<file path="config.mk">
export PLATFORM = asap7
export DESIGN_NAME = johnson_seq_ctrl
export DESIGN_NICKNAME = d
export VERILOG_FILES = /design/src/rtl/johnson_pkg.sv /design/src/rtl/johnson_core.sv /design/src/rtl/johnson_seq_ctrl.sv
export SDC_FILE = /design/constraint.sdc
export NUM_CORES = 1
export LEC_CHECK = 0
export BUFFER_PORTS_ARGS = -buffer_cell BUFx2_ASAP7_75t_R
export CORE_UTILIZATION = 35
export CORNER = BC
export CTS_BUF_LIST = BUFx16f_ASAP7_75t_R
export CTS_CLUSTER_SIZE = 30
export DETAILED_ROUTE_END_ITERATION = 12
export SYNTH_ARGS = -nofsm -noshare
export SYNTH_HDL_FRONTEND = slang
export SYNTH_SLANG_ARGS = --single-unit
</file>
<file path="constraint.sdc">
# times in ps, capacitances in fF
create_clock -name clk -period 208 [get_ports clk]
set_input_delay 0 -clock clk [delete_from_list [all_inputs] [get_ports clk]]
set_output_delay 0 -clock clk [all_outputs]
set_load 3 [all_outputs]
</file>
<file path="src/rtl/johnson_pkg.sv">
// Shared types for the Johnson counter run controller: FSM state encoding
// and shift-direction constants.
package johnson_pkg;

  typedef enum logic [1:0] {
    IDLE   = 2'd0,
    RUN    = 2'd1,
    HOLD   = 2'd2,
    FINISH = 2'd3
  } state_t;

  localparam logic DIR_LEFT  = 1'b0;
  localparam logic DIR_RIGHT = 1'b1;

endpackage : johnson_pkg

</file>
<file path="src/rtl/johnson_core.sv">
// WIDTH-bit Johnson (twisted-ring) shift register with synchronous clear
// and step enable; direction selects which end receives the inverted bit.
module johnson_core
  import johnson_pkg::*;
#(
  parameter int WIDTH = 4
) (
  input  logic             clk,
  input  logic             reset,
  input  logic             clr,
  input  logic             en,
  input  logic             dir,
  output logic [WIDTH-1:0] out
);

  logic [WIDTH-1:0] r_code;
  logic [WIDTH-1:0] w_code_next;

  always_comb begin
    w_code_next = r_code;
    if (clr) begin
      w_code_next = '0;
    end else if (en) begin
      if (dir == DIR_RIGHT) begin
        w_code_next = {~r_code[0], r_code[WIDTH-1:1]};
      end else begin
        w_code_next = {r_code[WIDTH-2:0], ~r_code[WIDTH-1]};
      end
    end
  end

  always_ff @(posedge clk or negedge reset) begin
    if (!reset) begin
      r_code <= '0;
    end else begin
      r_code <= w_code_next;
    end
  end

  assign out = r_code;

endmodule : johnson_core

</file>
<file path="src/rtl/johnson_seq_ctrl.sv">
// Run controller: sequences a Johnson counter through a programmed number of
// full rounds with pause/stop, and produces phase strobe and busy/done status.
module johnson_seq_ctrl
  import johnson_pkg::*;
#(
  parameter int WIDTH = 4,
  parameter int CNT_W = 8
) (
  input  logic               clk,
  input  logic               reset,
  input  logic               start,
  input  logic               stop,
  input  logic               pause,
  input  logic               dir,
  input  logic [CNT_W-1:0]   rounds,
  output logic [WIDTH-1:0]   out,
  output logic [2*WIDTH-1:0] phase,
  output logic [CNT_W-1:0]   round_cnt,
  output logic               busy,
  output logic               done
);

  localparam int               PW     = 2 * WIDTH;
  localparam logic [PW-1:0]    PHASE0 = PW'(1);
  localparam logic [CNT_W-1:0] CNT1   = CNT_W'(1);

  state_t           r_state;
  state_t           w_state_next;
  logic             r_dir;
  logic [CNT_W-1:0] r_rounds;
  logic [PW-1:0]    r_phase;
  logic [PW-1:0]    w_phase_next;
  logic [CNT_W-1:0] r_round_cnt;
  logic [CNT_W-1:0] w_round_cnt_next;
  logic [CNT_W-1:0] w_round_inc;
  logic             r_busy;
  logic             r_done;
  logic             w_capture;
  logic             w_clr;
  logic             w_en;

  johnson_core #(
    .WIDTH (WIDTH)
  ) u_core (
    .clk   (clk),
    .reset (reset),
    .clr   (w_clr),
    .en    (w_en),
    .dir   (r_dir),
    .out   (out)
  );

  assign w_round_inc = r_round_cnt + CNT1;

  // HOLD leaving on pause=0 steps on that same edge, so a pause costs exactly
  // as many cycles as it was held high.
  always_comb begin
    w_state_next     = r_state;
    w_phase_next     = r_phase;
    w_round_cnt_next = r_round_cnt;
    w_capture        = 1'b0;
    w_clr            = 1'b0;
    w_en             = 1'b0;
    case (r_state)
      IDLE: begin
        if (start && !stop) begin
          w_state_next     = RUN;
          w_capture        = 1'b1;
          w_round_cnt_next = '0;
        end
      end
      RUN, HOLD: begin
        if (stop) begin
          w_state_next     = IDLE;
          w_clr            = 1'b1;
          w_phase_next     = PHASE0;
          w_round_cnt_next = '0;
        end else if (pause) begin
          w_state_next = HOLD;
        end else begin
          w_state_next = RUN;
          w_en         = 1'b1;
          w_phase_next = {r_phase[PW-2:0], r_phase[PW-1]};
          // Top phase bit marks the step that returns the code to zero.
          if (r_phase[PW-1]) begin
            w_round_cnt_next = w_round_inc;
            if ((r_rounds != '0) && (w_round_inc == r_rounds)) begin
              w_state_next = FINISH;
            end
          end
        end
      end
      FINISH: begin
        w_state_next = IDLE;
      end
      default: begin
        w_state_next     = IDLE;
        w_clr            = 1'b1;
        w_phase_next     = PHASE0;
        w_round_cnt_next = '0;
      end
    endcase
  end

  always_ff @(posedge clk or negedge reset) begin
    if (!reset) begin
      r_state     <= IDLE;
      r_dir       <= DIR_LEFT;
      r_rounds    <= '0;
      r_phase     <= PHASE0;
      r_round_cnt <= '0;
      r_busy      <= 1'b0;
      r_done      <= 1'b0;
    end else begin
      r_state     <= w_state_next;
      r_phase     <= w_phase_next;
      r_round_cnt <= w_round_cnt_next;
      r_busy      <= (w_state_next == RUN) || (w_state_next == HOLD);
      r_done      <= (w_state_next == FINISH);
      if (w_capture) begin
        r_dir    <= dir;
        r_rounds <= rounds;
      end
    end
  end

  assign phase     = r_phase;
  assign round_cnt = r_round_cnt;
  assign busy      = r_busy;
  assign done      = r_done;

endmodule : johnson_seq_ctrl

</file>
# After elaboration in Yosys (flattened, before gate mapping)
# Cells that the tools add are included.
[word_totals]
regBits = 33
in_bits = 14
output_inout_bits = 22
wordCells = 56
[op_classes]
add_sub_neg = 1
n_eq_ne = 11
mux = 23
bitwise = 2
n_reduce_logical = 11
[ops]
columns = ["op", "count"]
rows = [
  ["8-bit two-way mux", 6],
  ["8-bit one-hot mux with 2 select lines", 1],
  ["4-bit two-way mux", 3],
  ["2-bit two-way mux", 5],
  ["8-bit by 1-bit adder with 8-bit output, second input constant", 1],
  ["2-bit == test, second input constant", 4],
  ["8-bit == test", 1],
  ["8-bit nonzero test", 1],
  ["1-bit two-way mux", 7],
  ["3-bit inequality test, second input constant", 2],
  ["2-bit one-hot mux with 3 select lines", 1],
  ["2-bit by 1-bit == test with 1-bit output, second input constant", 2],
  ["2-bit inequality test, second input constant", 2],
  ["4-bit AND reduction", 1],
  ["2-bit nonzero test", 2],
  ["1-bit logical AND", 2],
  ["2-bit zero test", 1],
  ["1-bit inverter", 2],
  ["2-bit AND reduction", 1],
  ["2-bit OR reduction", 1],
  ["1-bit zero test", 1],
  ["1-bit logical OR", 1],
]

# Longest topological paths before layout
# Gate-level depths: netlist (run 1).
[depth]
depth_word = 10
mapped_depth = 7
depth_no_buf = 5

# Hierarchy
# Synthesis (run 1) repeated with hierarchy kept, for this count alone.
[hier_totals]
cells_unflattened = 180
area_unflattened_um2 = 26.229
[modules_own_cells]
columns = ["module", "n_inst", "cells_per_inst", "area_per_inst_um2", "seq_area_each_um2"]
rows = [
  ["johnson_seq_ctrl", 1, 153, 22.803, 10.993],
  ["johnson_core", 1, 27, 3.426, 1.516],
]

# Worst setup path before layout (run 1)
# No wires, ideal clock.
[synth_path]
kind = "reg2reg"
from = "register r_round_cnt[2], in the netlist round_cnt[2]"
to = "register r_busy, in the netlist busy"
arrival_time_ps = 201.4
required_ps = 202.7
path_slack_ps = 1.3
stages_incl_launch_ff = 7
period_less_slack_ps = 206.7
cell_sequence = "DFFASRHQNx1 OR5x1 BUFx6f OR3x1 AO22x1 OR4x1 OA22x2"
[synth_between]
elab_chain_len = 10
[synth_lines]
columns = ["item", "line", "rtl"]
rows = [
  ["start: declaration", "johnson_seq_ctrl.sv:33", "logic [CNT_W-1:0] r_round_cnt;"],
  ["start signal: assignment", "johnson_seq_ctrl.sv:117", "r_round_cnt <= w_round_cnt_next;"],
  ["8-bit by 1-bit adder with 8-bit output (*)", "johnson_seq_ctrl.sv:53", "assign w_round_inc = r_round_cnt + CNT1;"],
  ["8-bit == test (*)", "johnson_seq_ctrl.sv:87", "if ((r_rounds != '0) && (w_round_inc == r_rounds)) begin"],
  ["1-bit logical AND (*)", "johnson_seq_ctrl.sv:87", ""],
  ["2-bit two-way mux (*)", "johnson_seq_ctrl.sv:87", ""],
  ["2-bit two-way mux (*)", "johnson_seq_ctrl.sv:85", "if (r_phase[PW-1]) begin"],
  ["2-bit two-way mux (*)", "johnson_seq_ctrl.sv:78", "end else if (pause) begin"],
  ["2-bit two-way mux (*)", "johnson_seq_ctrl.sv:73", "if (stop) begin"],
  ["2-bit one-hot mux with 3 select lines (*)", "johnson_seq_ctrl.sv:64", "case (r_state)"],
  ["2-bit by 1-bit == test with 1-bit output / 2-bit == test (equally long branches)", "johnson_seq_ctrl.sv:118", "r_busy <= (w_state_next == RUN) || (w_state_next == HOLD);"],
  ["1-bit logical OR (*)", "johnson_seq_ctrl.sv:118", ""],
  ["end signal: assignment", "johnson_seq_ctrl.sv:118", ""],
  ["end: declaration", "johnson_seq_ctrl.sv:36", "logic r_busy;"],
]
# Every way passes the cells marked *; elsewhere a longest branch is shown, timed or not.
# A chain may end at the register's enable or synchronous reset.

# Worst setup path after layout (run 1)
[layout_path]
from = "register r_round_cnt[3], in the netlist round_cnt[3]"
to = "register r_busy, in the netlist busy"
# The elaborated chain is that of the path after synthesis.

==> qor.csv, run 1 <==
metric;value;unit
status;finished, violations left;
violations;negative hold slack;
finalCriticalPeriod;200;ps
crit_required;233;ps
synth_area_per_cell;0.141;um^2
diodes;0;
crit_family;simple AND/OR/NAND/NOR gates;
drv_slew;0;
place_hpwl;385;um
finalHoldViolCount;2;
grt_use_total;0.0571;
postSynthCellCount;190;
grt_max_degree;34;
fin_nets;298;
cp-start-kind;flop;
ir_drop;6.50;mV
fin_worst_skew;2.76;ps
synth_area;26.9;um^2
die_h;10.8;um
internal-power;540;uW
numCtsBuffers;5;
final_cell_area;35.9;um^2
synth_top_flop_cell;DFFASRHQNx1;
grt_pass1_wl;833;um
pin_count;36;
clk_pin_slew;7;ps
crit_buf_inv;1;
htreeDepth;2;
leakagePower;0.0178;uW
maxCapViolations;0;
synth_area_leaders;DFFASRHQNx1 (47%), AO21x1 (6.5%), NOR2x1 (5.9%), AO32x1 (5.6%), INVx1 (5.0%);
synth_seq_area_share;0.466;
worstPathCellList;OR5x1 -> BUFx3 -> NOR3x1 -> AOI211x1 -> OR4x1 -> OA22x2;
p_switching;243;uW
critPathArrivalTime;225;ps
wl;508;um
grt_pass1_vias;1892;
p_clk_frac;0.406;
switching_share;0.310;
viasPerCell;5.86;
synthDominantCellAreaShare;0.466;
synth_most_common_cell;DFFASRHQNx1;
worst_pin_slew;111;ps
timing.final.crit_share;0.960;
cts_sinks;33;
place_congestion;0.550;
min_path_type;input pin to asynchronous set/reset pin;
cts-resized-gates;0;
root_buffer;BUFx16f;
port_buffers;35;
cp_max_fo;6;
start_util;0.358;
sequentialPowerShare;0.309;
relSlewSlack;0.655;
die_w;10.8;um
yosysTopAreaCell;DFFASRHQNx1;
rsz0062_at_grt;no;
die_area;116;um^2
critPathMaxStageDelay;48;ps
num_rows;32;
clockBufferDepth;2;
cp-end-kind;flop;
syn_to_final_growth;33.6;%
routedWlPerCell;1.46;um
placed_area;32.7;um^2
synth_cell_type_count;28;
p_comb_frac;0.285;
setup_viol;0;
ys_seq_elements;33;
antenna_left;0;
vias;2034;
drt_iter0_drc;24;
drc;0;
post_route_cells_drive_above_1_share;0.339;
fin_setup_tns;0;ps
crit_path_top_delay_cell;DFFASRHQNx1;
drtPass1Iterations;2;
holdWs;-1.50;ps
path_class;flop to flop;
cts_tree;done;
ys_top_cells_by_count;DFFASRHQNx1 (33), INVx1 (31), AO21x1 (20);
synth_warnings;1;
grt_overflow_total;0;
async_flop_share;1.00;
timing.fmax;5010;MHz
worstSkewPairLatency;31;ps
power_density;21800;nW/um^2
coreArea;75.1;um^2
per-stage QoR:
step	utilization	power, uW	setup WS [ps]	cells	hold WS [ps]
after global placement	0.435	459	12.5	320	14.8
after global routing	0.478	806	2.99	347	2.81
after detailed placement	0.435	460	10.8	320	14.9
after CTS	0.478	788	7.97	347	1.37
after floorplan	-	415	1.30	222	-25.8
final	0.478	783	8.37	347	-1.50
area by class of cell:
cell class / count / area (um^2)
Clock buffer: 5 / 1.60
Clock inverter: 1 / 0.0583
Fill cell: 403 / 39.2
Inverter: 31 / 1.36
Multi-Input combinational cell: 112 / 11.9
Sequential cell: 33 / 12.5
Tap cell: 64 / 1.87
Tie cell: 33 / 1.44
Timing Repair Buffer: 68 / 5.19
worst register-to-register path, delay by kind of cell (launching register included):
kind            cells  stage delay [ps]
buf+inv             1               23
flops               1               48
compound gates      2               33
simple gates        3               89
state kept, by name, summed over array words and instances (netlist names):
signal and flops:
round_cnt 8, r_dir 1, done 1, r_state 2, busy 1, r_rounds 8, phase 8, u_core.out 4
worst paths after layout:
path                               from            to  slack [ps]  cells after the start
min                               reset  round_cnt[2]          -1                      2
max in group asynchronous         reset      phase[0]         164                      2
max                        round_cnt[3]          busy           8                      6
max reg2reg                round_cnt[3]          busy           8                      6
min in group clk              rounds[1]   r_rounds[1]           5                      4
min reg2reg                    phase[6]      phase[6]          49                      2
power by group through the flow:
stage / clock network (uW) / logic [uW] / registers [uW]
global route: 327 / 234 / 245
finish: 317 / 223 / 242
global placement: 0 / 214 / 244
floorplan: 0 / 179 / 236
detailed placement: 0 / 215 / 245
CTS: 322 / 224 / 242
layout by cell type (no fill, tap or decap), types with 3 or more instances in the layout:
| cell | n |
|---|---|
| AOI21x1 | 3 |
| OA211x2 | 3 |
| AO32x1 | 13 |
| OAI21x1 | 9 |
| AND2x2 | 5 |
| AO21x1 | 20 |
| OR4x1 | 4 |
| TIEHIx1 | 33 |
| XNOR2x2 | 5 |
| BUFx2 | 56 |
| OR3x1 | 5 |
| BUFx16f | 5 |
| AND4x1 | 7 |
| OR2x2 | 4 |
| DFFASRHQNx1 | 33 |
| INVx1 | 31 |
| NOR2x1 | 18 |
| NAND2x1 | 3 |
| BUFx3 | 11 |
layer usage:
metal,global-route usage,share of wire,vias up,wire [um]
M7,0,0,-,0
M6,0,0,0,0
M5,0.0283,0.055,0,28
M4,0.0172,0.061,30,31
M3,0.115,0.50,104,252
M2,0.119,0.38,1100,194
M1,-,-,800,-
logic make-up after synthesis:
logic type             share of synthesized area
AO/OA/AOI/OAI                              0.224
AND/OR/NAND/NOR                            0.175
buffers and inverters                     0.0912
flip-flops                                 0.466
XOR/XNOR                                  0.0418
other                                    0.00163
timing repair:
| item | 4_1_cts | 5_1_grt |
|---|---|---|
| hold buffers | 21 | 0 |
| endpoints found under the hold margin | 42 | 0 |
| setup buffers | 0 | 0 |
(Power assumes the default switching activity.)
==> run 2: changes to the inputs <==
Settings changed: RECOVER_POWER set to 100, SYNTH_HIERARCHICAL set to 1, SYNTH_MINIMUM_KEEP_SIZE set to 0.
==> qor.csv, run 2 <==
metric;value;unit;change
wl_m2;203;um;was 194 um
cp_max_fo;5;;was 6
fin_nets;291;;was 298
drtPass1Iterations;3;;was 2
synth_area_per_cell;0.146;um^2;was 0.141 um^2
synthSimpleGateAreaFrac;0.183;;was 0.175
die_area;114;um^2;was 116 um^2
wl_m3;236;um;was 252 um
htreeDepth;2;;unchanged
place_hpwl;376;um;was 385 um
wl;502;um;was 508 um
worst_pin_slew;108;ps;was 111 ps
finalHoldViolCount;4;;was 2
grtUsagem3;0.111;;was 0.115
reg2reg_from;round_cnt[3];;unchanged
clk_pin_slew;8;ps;was 7 ps
drc;0;;unchanged
relSlewSlack;0.663;;was 0.655
fin_worst_skew;1.94;ps;was 2.76 ps
r2r_slack;5;ps;was 8 ps
synth_seq_area_share;0.477;;was 0.466
power_density;22900;nW/um^2;was 21800 nW/um^2
synth-compound-area-share;0.185;;was 0.224
post-route-util;0.493;;was 0.478
synthDominantCellAreaShare;0.477;;was 0.466
clockBufferDepth;2;;unchanged
grt_pass1_vias;1852;;was 1892
antenna_left;0;;unchanged
holdWs;-0.816;ps;was -1.50 ps
numCtsBuffers;5;;unchanged
synth_top_flop_cell;DFFASRHQNx1;;unchanged
ys_seq_elements;33;;unchanged
critPathMaxStageDelay;52;ps;was 48 ps
synth_area;26.2;um^2;was 26.9 um^2
coreArea;71.9;um^2;was 75.1 um^2
critPathArrivalTime;218;ps;was 225 ps
grt_overflow_total;0;;unchanged
drt_iter0_drc;45;;was 24
grt_use_total;0.0574;;was 0.0571
worstPathCellList;OR5x1 -> OR2x2 -> AND4x2 -> OR3x1 -> AND3x4 -> AOI22x1;;was OR5x1 -> BUFx3 -> NOR3x1 -> AOI211x1 -> OR4x1 -> OA22x2
pin_count;36;;unchanged
min_path_type;input pin to asynchronous set/reset pin;;unchanged
cp-start-kind;flop;;unchanged
critPathLaunch;round_cnt[3];;unchanged
cts_sinks;33;;unchanged
num_rows;31;;was 32
ir_drop;5.38;mV;was 6.50 mV
reg2regPathDepth;6;;unchanged
status;finished, violations left;;unchanged
cp-end-kind;flop;;unchanged
path_class;flop to flop;;unchanged
reg2reg_to;busy;;unchanged
root_buffer;BUFx16f;;unchanged
grt_max_degree;34;;unchanged
crit_family;simple AND/OR/NAND/NOR gates;;unchanged
worstSkewPairLatency;31;ps;about the same
grt_use_m4;0.0224;;was 0.0172
crit_buf_inv;0;;was 1
start_util;0.365;;was 0.358
grt_pass1_wl;821;um;was 833 um
dr_wl_m4;38;um;was 31 um
final_cell_mix;BUFx2 (60), DFFASRHQNx1 (33), TIEHIx1 (33), INVx1 (31), AO21x1 (17);;was BUFx2 (56), DFFASRHQNx1 (33), TIEHIx1 (33), INVx1 (31), AO21x1 (20)
setup_viol;0;;unchanged
crit_required;223;ps;was 233 ps
cts_tree;done;;unchanged
diodes;0;;unchanged
ys_top_cells_by_count;DFFASRHQNx1 (33), INVx1 (30), AO21x1 (17);;was DFFASRHQNx1 (33), INVx1 (31), AO21x1 (20)
fin_setup_tns;0;ps;unchanged
drv_slew;0;;unchanged
yosysTopAreaCell;DFFASRHQNx1;;unchanged
violations;negative hold slack;;unchanged
synth_warnings;33;;was 1
routedWlPerCell;1.48;um;was 1.46 um
viasPerCell;5.67;;was 5.86
synth_fa_ha_area_frac;0;;unchanged
timing.final.crit_share;0.976;;was 0.960
async_flop_share;1.00;;unchanged
synth_area_leaders;DFFASRHQNx1 (48%), AO21x1 (5.7%), XNOR2x2 (5.5%), INVx1 (5.0%), NOR2x1 (5.0%);;was DFFASRHQNx1 (47%), AO21x1 (6.5%), NOR2x1 (5.9%), AO32x1 (5.6%), INVx1 (5.0%)
vias;1928;;was 2034
maxCapViolations;0;;unchanged
postSynthCellCount;180;;was 190
synth_cell_type_count;33;;was 28
busiest_layer;M2;;unchanged
post_route_cells_drive_above_1_share;0.378;;was 0.339
port_buffers;35;;unchanged
layout_commonest_cell;BUFx2;;unchanged
rsz0062_at_grt;no;;unchanged
synth_xor_area_frac;0.0800;;was 0.0418
leakagePower;0.0180;uW;was 0.0178 uW
place_congestion;0.528;;was 0.550
crit_path_top_delay_cell;DFFASRHQNx1;;unchanged
finalCriticalPeriod;203;ps;was 200 ps
timing.fmax;4930;MHz;was 5010 MHz
die_w;10.7;um;was 10.8 um
synth_most_common_cell;DFFASRHQNx1;;unchanged
synth_comb_area_leader;compound AO/OA/AOI/OAI gates;;unchanged
grt_util_m2;0.127;;was 0.119
syn_to_final_growth;35.2;%;was 33.6%
die_h;10.7;um;was 10.8 um
==> run 2: changes by cell type after synthesis, sizes merged, moves of 3 or more <==
cell,change
AND3,+3
AO21,-3
AO22,+6
AO32,-9
BUF,-8
NOR2,-3
OAI21,-5
XNOR2,+5
==> run 2: cell families after synthesis <==
family                 Yosys count
AO/OA/AOI/OAI                   44
AND/OR/NAND/NOR                 52
XOR/XNOR                        13
buffers and inverters           36
other                            2
flip-flops                      33
==> run 2: per-stage QoR <==
stage	hold slack (ps)	power, uW	setup WS (ps)	area, um^2	instances
3_5_place_dp	14.8	480	5.55	32.3	313
4_1_cts	1.42	818	4.36	35.5	340
3_3_place_gp	14.8	480	8.63	32.3	313
5_1_grt	2.49	836	0.223	35.5	340
2_1_floorplan	-25.8	428	6.00	27.6	211
6_report	-0.816	811	5.00	35.5	340
==> run 2: worst register-to-register path, stage delays in order (launching register included) <==
cell and delay (ps):
DFFASRHQNx1 52, OR5x1 44, OR2x2 26, AND4x2 15
OR3x1 20, AND3x4 19, AOI22x1 11
==> run 2: how the worst max path moves through the flow <==
stage	to	cells after the start	slack [ps]
floorplan	u_core/out[0]	7	6
global placement	r_state[1]	5	9
detailed placement	r_state[1]	5	6
CTS	r_state[1]	5	4
global route	busy	6	0.2
finish	busy	6	5
==> run 2: area by class of cell <==
class	instances	area [um^2]
fillers	424	36.4
clock inverters	3	0.160
tie cells	33	1.44
clock buffers	5	1.60
inverters	31	1.37
well taps	62	1.81
flip-flops and latches	33	12.5
multi-input cells	109	11.8
repair buffers	64	4.72
==> run 2: per-layer routing <==
layer	vias to the layer above	part of all wire
M1	757	-
M2	1049	0.40
M3	96	0.47
M4	26	0.076
M5	0	0.044
M6	0	0
M7	-	0
==> run 2: repair_timing <==
item,4_1_cts,5_1_grt
hold endpoints to repair,43,0
setup endpoints to repair,0,1
hold buffers,19,0
setup buffers,0,0
resized for setup,0,1
==> run 2: power breakdown <==
| part | total [uW] | internal (uW) | switching (uW) |
|---|---|---|---|
| logic | 233 | 118 | 116 |
| clock network | 328 | 222 | 106 |
| registers | 250 | 217 | 32.4 |
| total | 811 | 557 | 254 |
==> run 3: changes to the inputs <==
Settings changed: ABC_AREA set to 1, MAX_ROUTING_LAYER set to M5.
==> qor.csv, run 3 <==
metric;value;unit;change
status;finished, violations left;;unchanged
violations;negative hold slack, negative setup slack;;was negative hold slack
finalHoldViolCount;2;;was 4
viasPerCell;5.28;;was 5.67
cp-end-kind;flop;;unchanged
setup_viol;2;;was 0
r2r_slack;-1;ps;was 5 ps
synth_area;28.9;um^2;was 26.2 um^2
htreeDepth;2;;unchanged
crit_path_top_delay_cell;DFFASRHQNx1;;unchanged
die_h;11.1;um;was 10.7 um
post-place-ws;0.620;ps;was 5.55 ps
synth_warnings;33;;unchanged
holdWs;-1.03;ps;was -0.816 ps
leakagePower;0.0201;uW;was 0.0180 uW
synth_cell_type_count;29;;was 33
synth_area_leaders;DFFASRHQNx1 (43%), NOR2x1 (8.2%), NAND2x1 (5.2%), AO21x1 (4.2%), INVx1 (4.2%);;was DFFASRHQNx1 (48%), AO21x1 (5.7%), XNOR2x2 (5.5%), INVx1 (5.0%), NOR2x1 (5.0%)
grt_pass1_wl;872;um;was 821 um
worstSkewPairLatency;31;ps;about the same
worst_pin_slew;106;ps;was 108 ps
layout_commonest_cell;BUFx2;;unchanged
drt_iter0_drc;27;;was 45
die_w;11.1;um;was 10.7 um
drtPass1Iterations;2;;was 3
relSlewSlack;0.670;;was 0.663
ys_seq_elements;33;;unchanged
finalCriticalPeriod;209;ps;was 203 ps
final_cell_mix;BUFx2 (56), DFFASRHQNx1 (33), TIEHIx1 (33), INVx1 (31), NOR2x1 (27);;was BUFx2 (60), DFFASRHQNx1 (33), TIEHIx1 (33), INVx1 (31), AO21x1 (17)
syn_to_final_growth;34.1;%;was 35.2%
port_buffers;35;;unchanged
crit_required;225;ps;was 223 ps
yosysTopAreaCell;DFFASRHQNx1;;unchanged
grt_max_degree;34;;unchanged
critPathArrivalTime;226;ps;was 218 ps
fin_nets;314;;was 291
start_util;0.359;;was 0.365
clockBufferDepth;2;;unchanged
diodes;0;;unchanged
root_buffer;BUFx16f;;unchanged
worstPathCellList;INVx2 -> XOR2x2 -> XOR2x2 -> NAND2x1 -> NOR2x1 -> NAND2x1 -> NOR2x1 -> AOI21x1 -> NOR2x2 -> AND2x4;;was OR5x1 -> OR2x2 -> AND4x2 -> OR3x1 -> AND3x4 -> AOI22x1
finalNonFillerCells;366;;was 340
timing.fmax;4780;MHz;was 4930 MHz
cts_sinks;33;;unchanged
wl;502;um;unchanged
postSynthCellCount;198;;was 180
internal-power;518;uW;was 557 uW
drv_slew;0;;unchanged
p_switching;238;uW;was 254 uW
cp-start-kind;flop;;unchanged
clk_pin_slew;8;ps;about the same
synth_top_flop_cell;DFFASRHQNx1;;unchanged
rsz0062_at_grt;yes;;was no
reg2reg_from;round_cnt[2];;was round_cnt[3]
sequentialPowerShare;0.294;;was 0.308
vias;1932;;was 1928
maxCapViolations;0;;unchanged
post-route-util;0.482;;was 0.493
crit_buf_inv;1;;was 0
numCtsBuffers;5;;unchanged
dr_wl_m4;24;um;was 38 um
place_hpwl;385;um;was 376 um
multi_input_area;14.1;um^2;was 11.8 um^2
cts-resized-gates;0;;unchanged
grt_overflow_total;0;;unchanged
finalPower;756;uW;was 811 uW
place_congestion;0.552;;was 0.528
cts_tree;done;;unchanged
num_rows;33;;was 31
cp_max_fo;4;;was 5
coreArea;80.4;um^2;was 71.9 um^2
critPathMaxStageDelay;52;ps;about the same
async_flop_share;1.00;;unchanged
final.setup.worst_slack;-1.18;ps;was 5.00 ps
path_class;flop to flop;;unchanged
wl_m3;238;um;was 236 um
drc;0;;unchanged
fillers;449;;was 424
synth_area_per_cell;0.146;um^2;about the same
crit_family;simple AND/OR/NAND/NOR gates;;unchanged
seq_area;12.5;um^2;unchanged
reg2reg_to;done;;was busy
grt_use_total;0.0716;;was 0.0574
post_route_cells_drive_above_1_share;0.363;;was 0.378
grt_pass1_vias;1932;;was 1852
routedWlPerCell;1.37;um;was 1.48 um
fin_worst_skew;1.87;ps;was 1.94 ps
ys_top_cells_by_count;DFFASRHQNx1 (33), INVx1 (28), NOR2x1 (27);;was DFFASRHQNx1 (33), INVx1 (30), AO21x1 (17)
p_comb_frac;0.280;;was 0.287
timing.final.crit_share;1.01;;was 0.976
die_area;123;um^2;was 114 um^2
ir_drop;4.95;mV;was 5.38 mV
switching_share;0.314;;was 0.313
p_clk_frac;0.426;;was 0.404
synthDominantCellAreaShare;0.433;;was 0.477
wl_m2;213;um;was 203 um
min_path_type;input pin to asynchronous set/reset pin;;unchanged
synth_most_common_cell;DFFASRHQNx1;;unchanged
synth_seq_area_share;0.433;;was 0.477
reg2regPathDepth;10;;was 6
antenna_left;0;;unchanged
pin_count;36;;unchanged
place_inst;335;;was 313
power_density;19500;nW/um^2;was 22900 nW/um^2
-- run 3: layer usage --
metal / track usage / share of wire / vias to the layer above
M4: 0.0135 / 0.048 / 27
M5: 0.0263 / 0.052 / 0
M2: 0.125 / 0.42 / 1044
M3: 0.105 / 0.47 / 71
M6: - / 0 / 0
M1: - / - / 790
M7: - / 0 / -
-- run 3: layout make-up --
class | instances | share of cell area
Clock buffer | 5 | 0.0414
Inverter | 34 | 0.0411
Multi-Input combinational cell | 123 | 0.365
Tap cell | 66 | 0.0497
Sequential cell | 33 | 0.323
Clock inverter | 2 | 0.00264
Timing Repair Buffer | 70 | 0.140
Tie cell | 33 | 0.0373
-- run 3: cells by family (layout without fill, tap and decap cells) --
| logic type | after synthesis | count (layout) | synth area share |
|---|---|---|---|
| and+or+nand+nor | 68 | 68 | 0.257 |
| DFF | 33 | 33 | 0.433 |
| AOI/OAI and AO/OA | 43 | 43 | 0.162 |
| buffers and inverters | 40 | 111 | 0.0768 |
| other | 2 | 33 | 0.00303 |
| xor gates and xnor gates | 12 | 12 | 0.0677 |
-- run 3: power groups by stage --
stage / clock [uW] / combinational, uW / sequential [uW]
floorplan: 0 / 156 / 228
global placement: 0 / 203 / 225
detailed placement: 0 / 204 / 225
CTS: 327 / 213 / 223
global route: 335 / 223 / 224
finish: 322 / 212 / 222
-- run 3: what timing repair did --
item	in CTS	in global routing
hold buffers	21	0
pin swaps	0	0
hold endpoints to repair	44	0
setup buffers	1	2
setup endpoints to repair	2	2
-- run 3: worst max-delay path by stage --
| stage | start | to | slack, ps | cells after the start |
|---|---|---|---|---|
| after global placement | round_cnt[2] | busy | 0.03 | 10 |
| after CTS | round_cnt[0] | done | -0.4 | 11 |
| after floorplan | round_cnt[1] | done | -2 | 9 |
| after global routing | round_cnt[2] | busy | -7 | 10 |
| after detailed placement | round_cnt[0] | done | 0.6 | 11 |
| final | round_cnt[2] | done | -1 | 10 |
-- run 3: metrics by stage --
stage | setup TNS [ps] | instance area, um^2
final | -2.28 | 38.7
after global routing | -13.4 | 38.7
after CTS | -0.353 | 38.6
after detailed placement | 0 | 35.2
after global placement | 0 | 35.2
after floorplan | -1.55 | 30.3
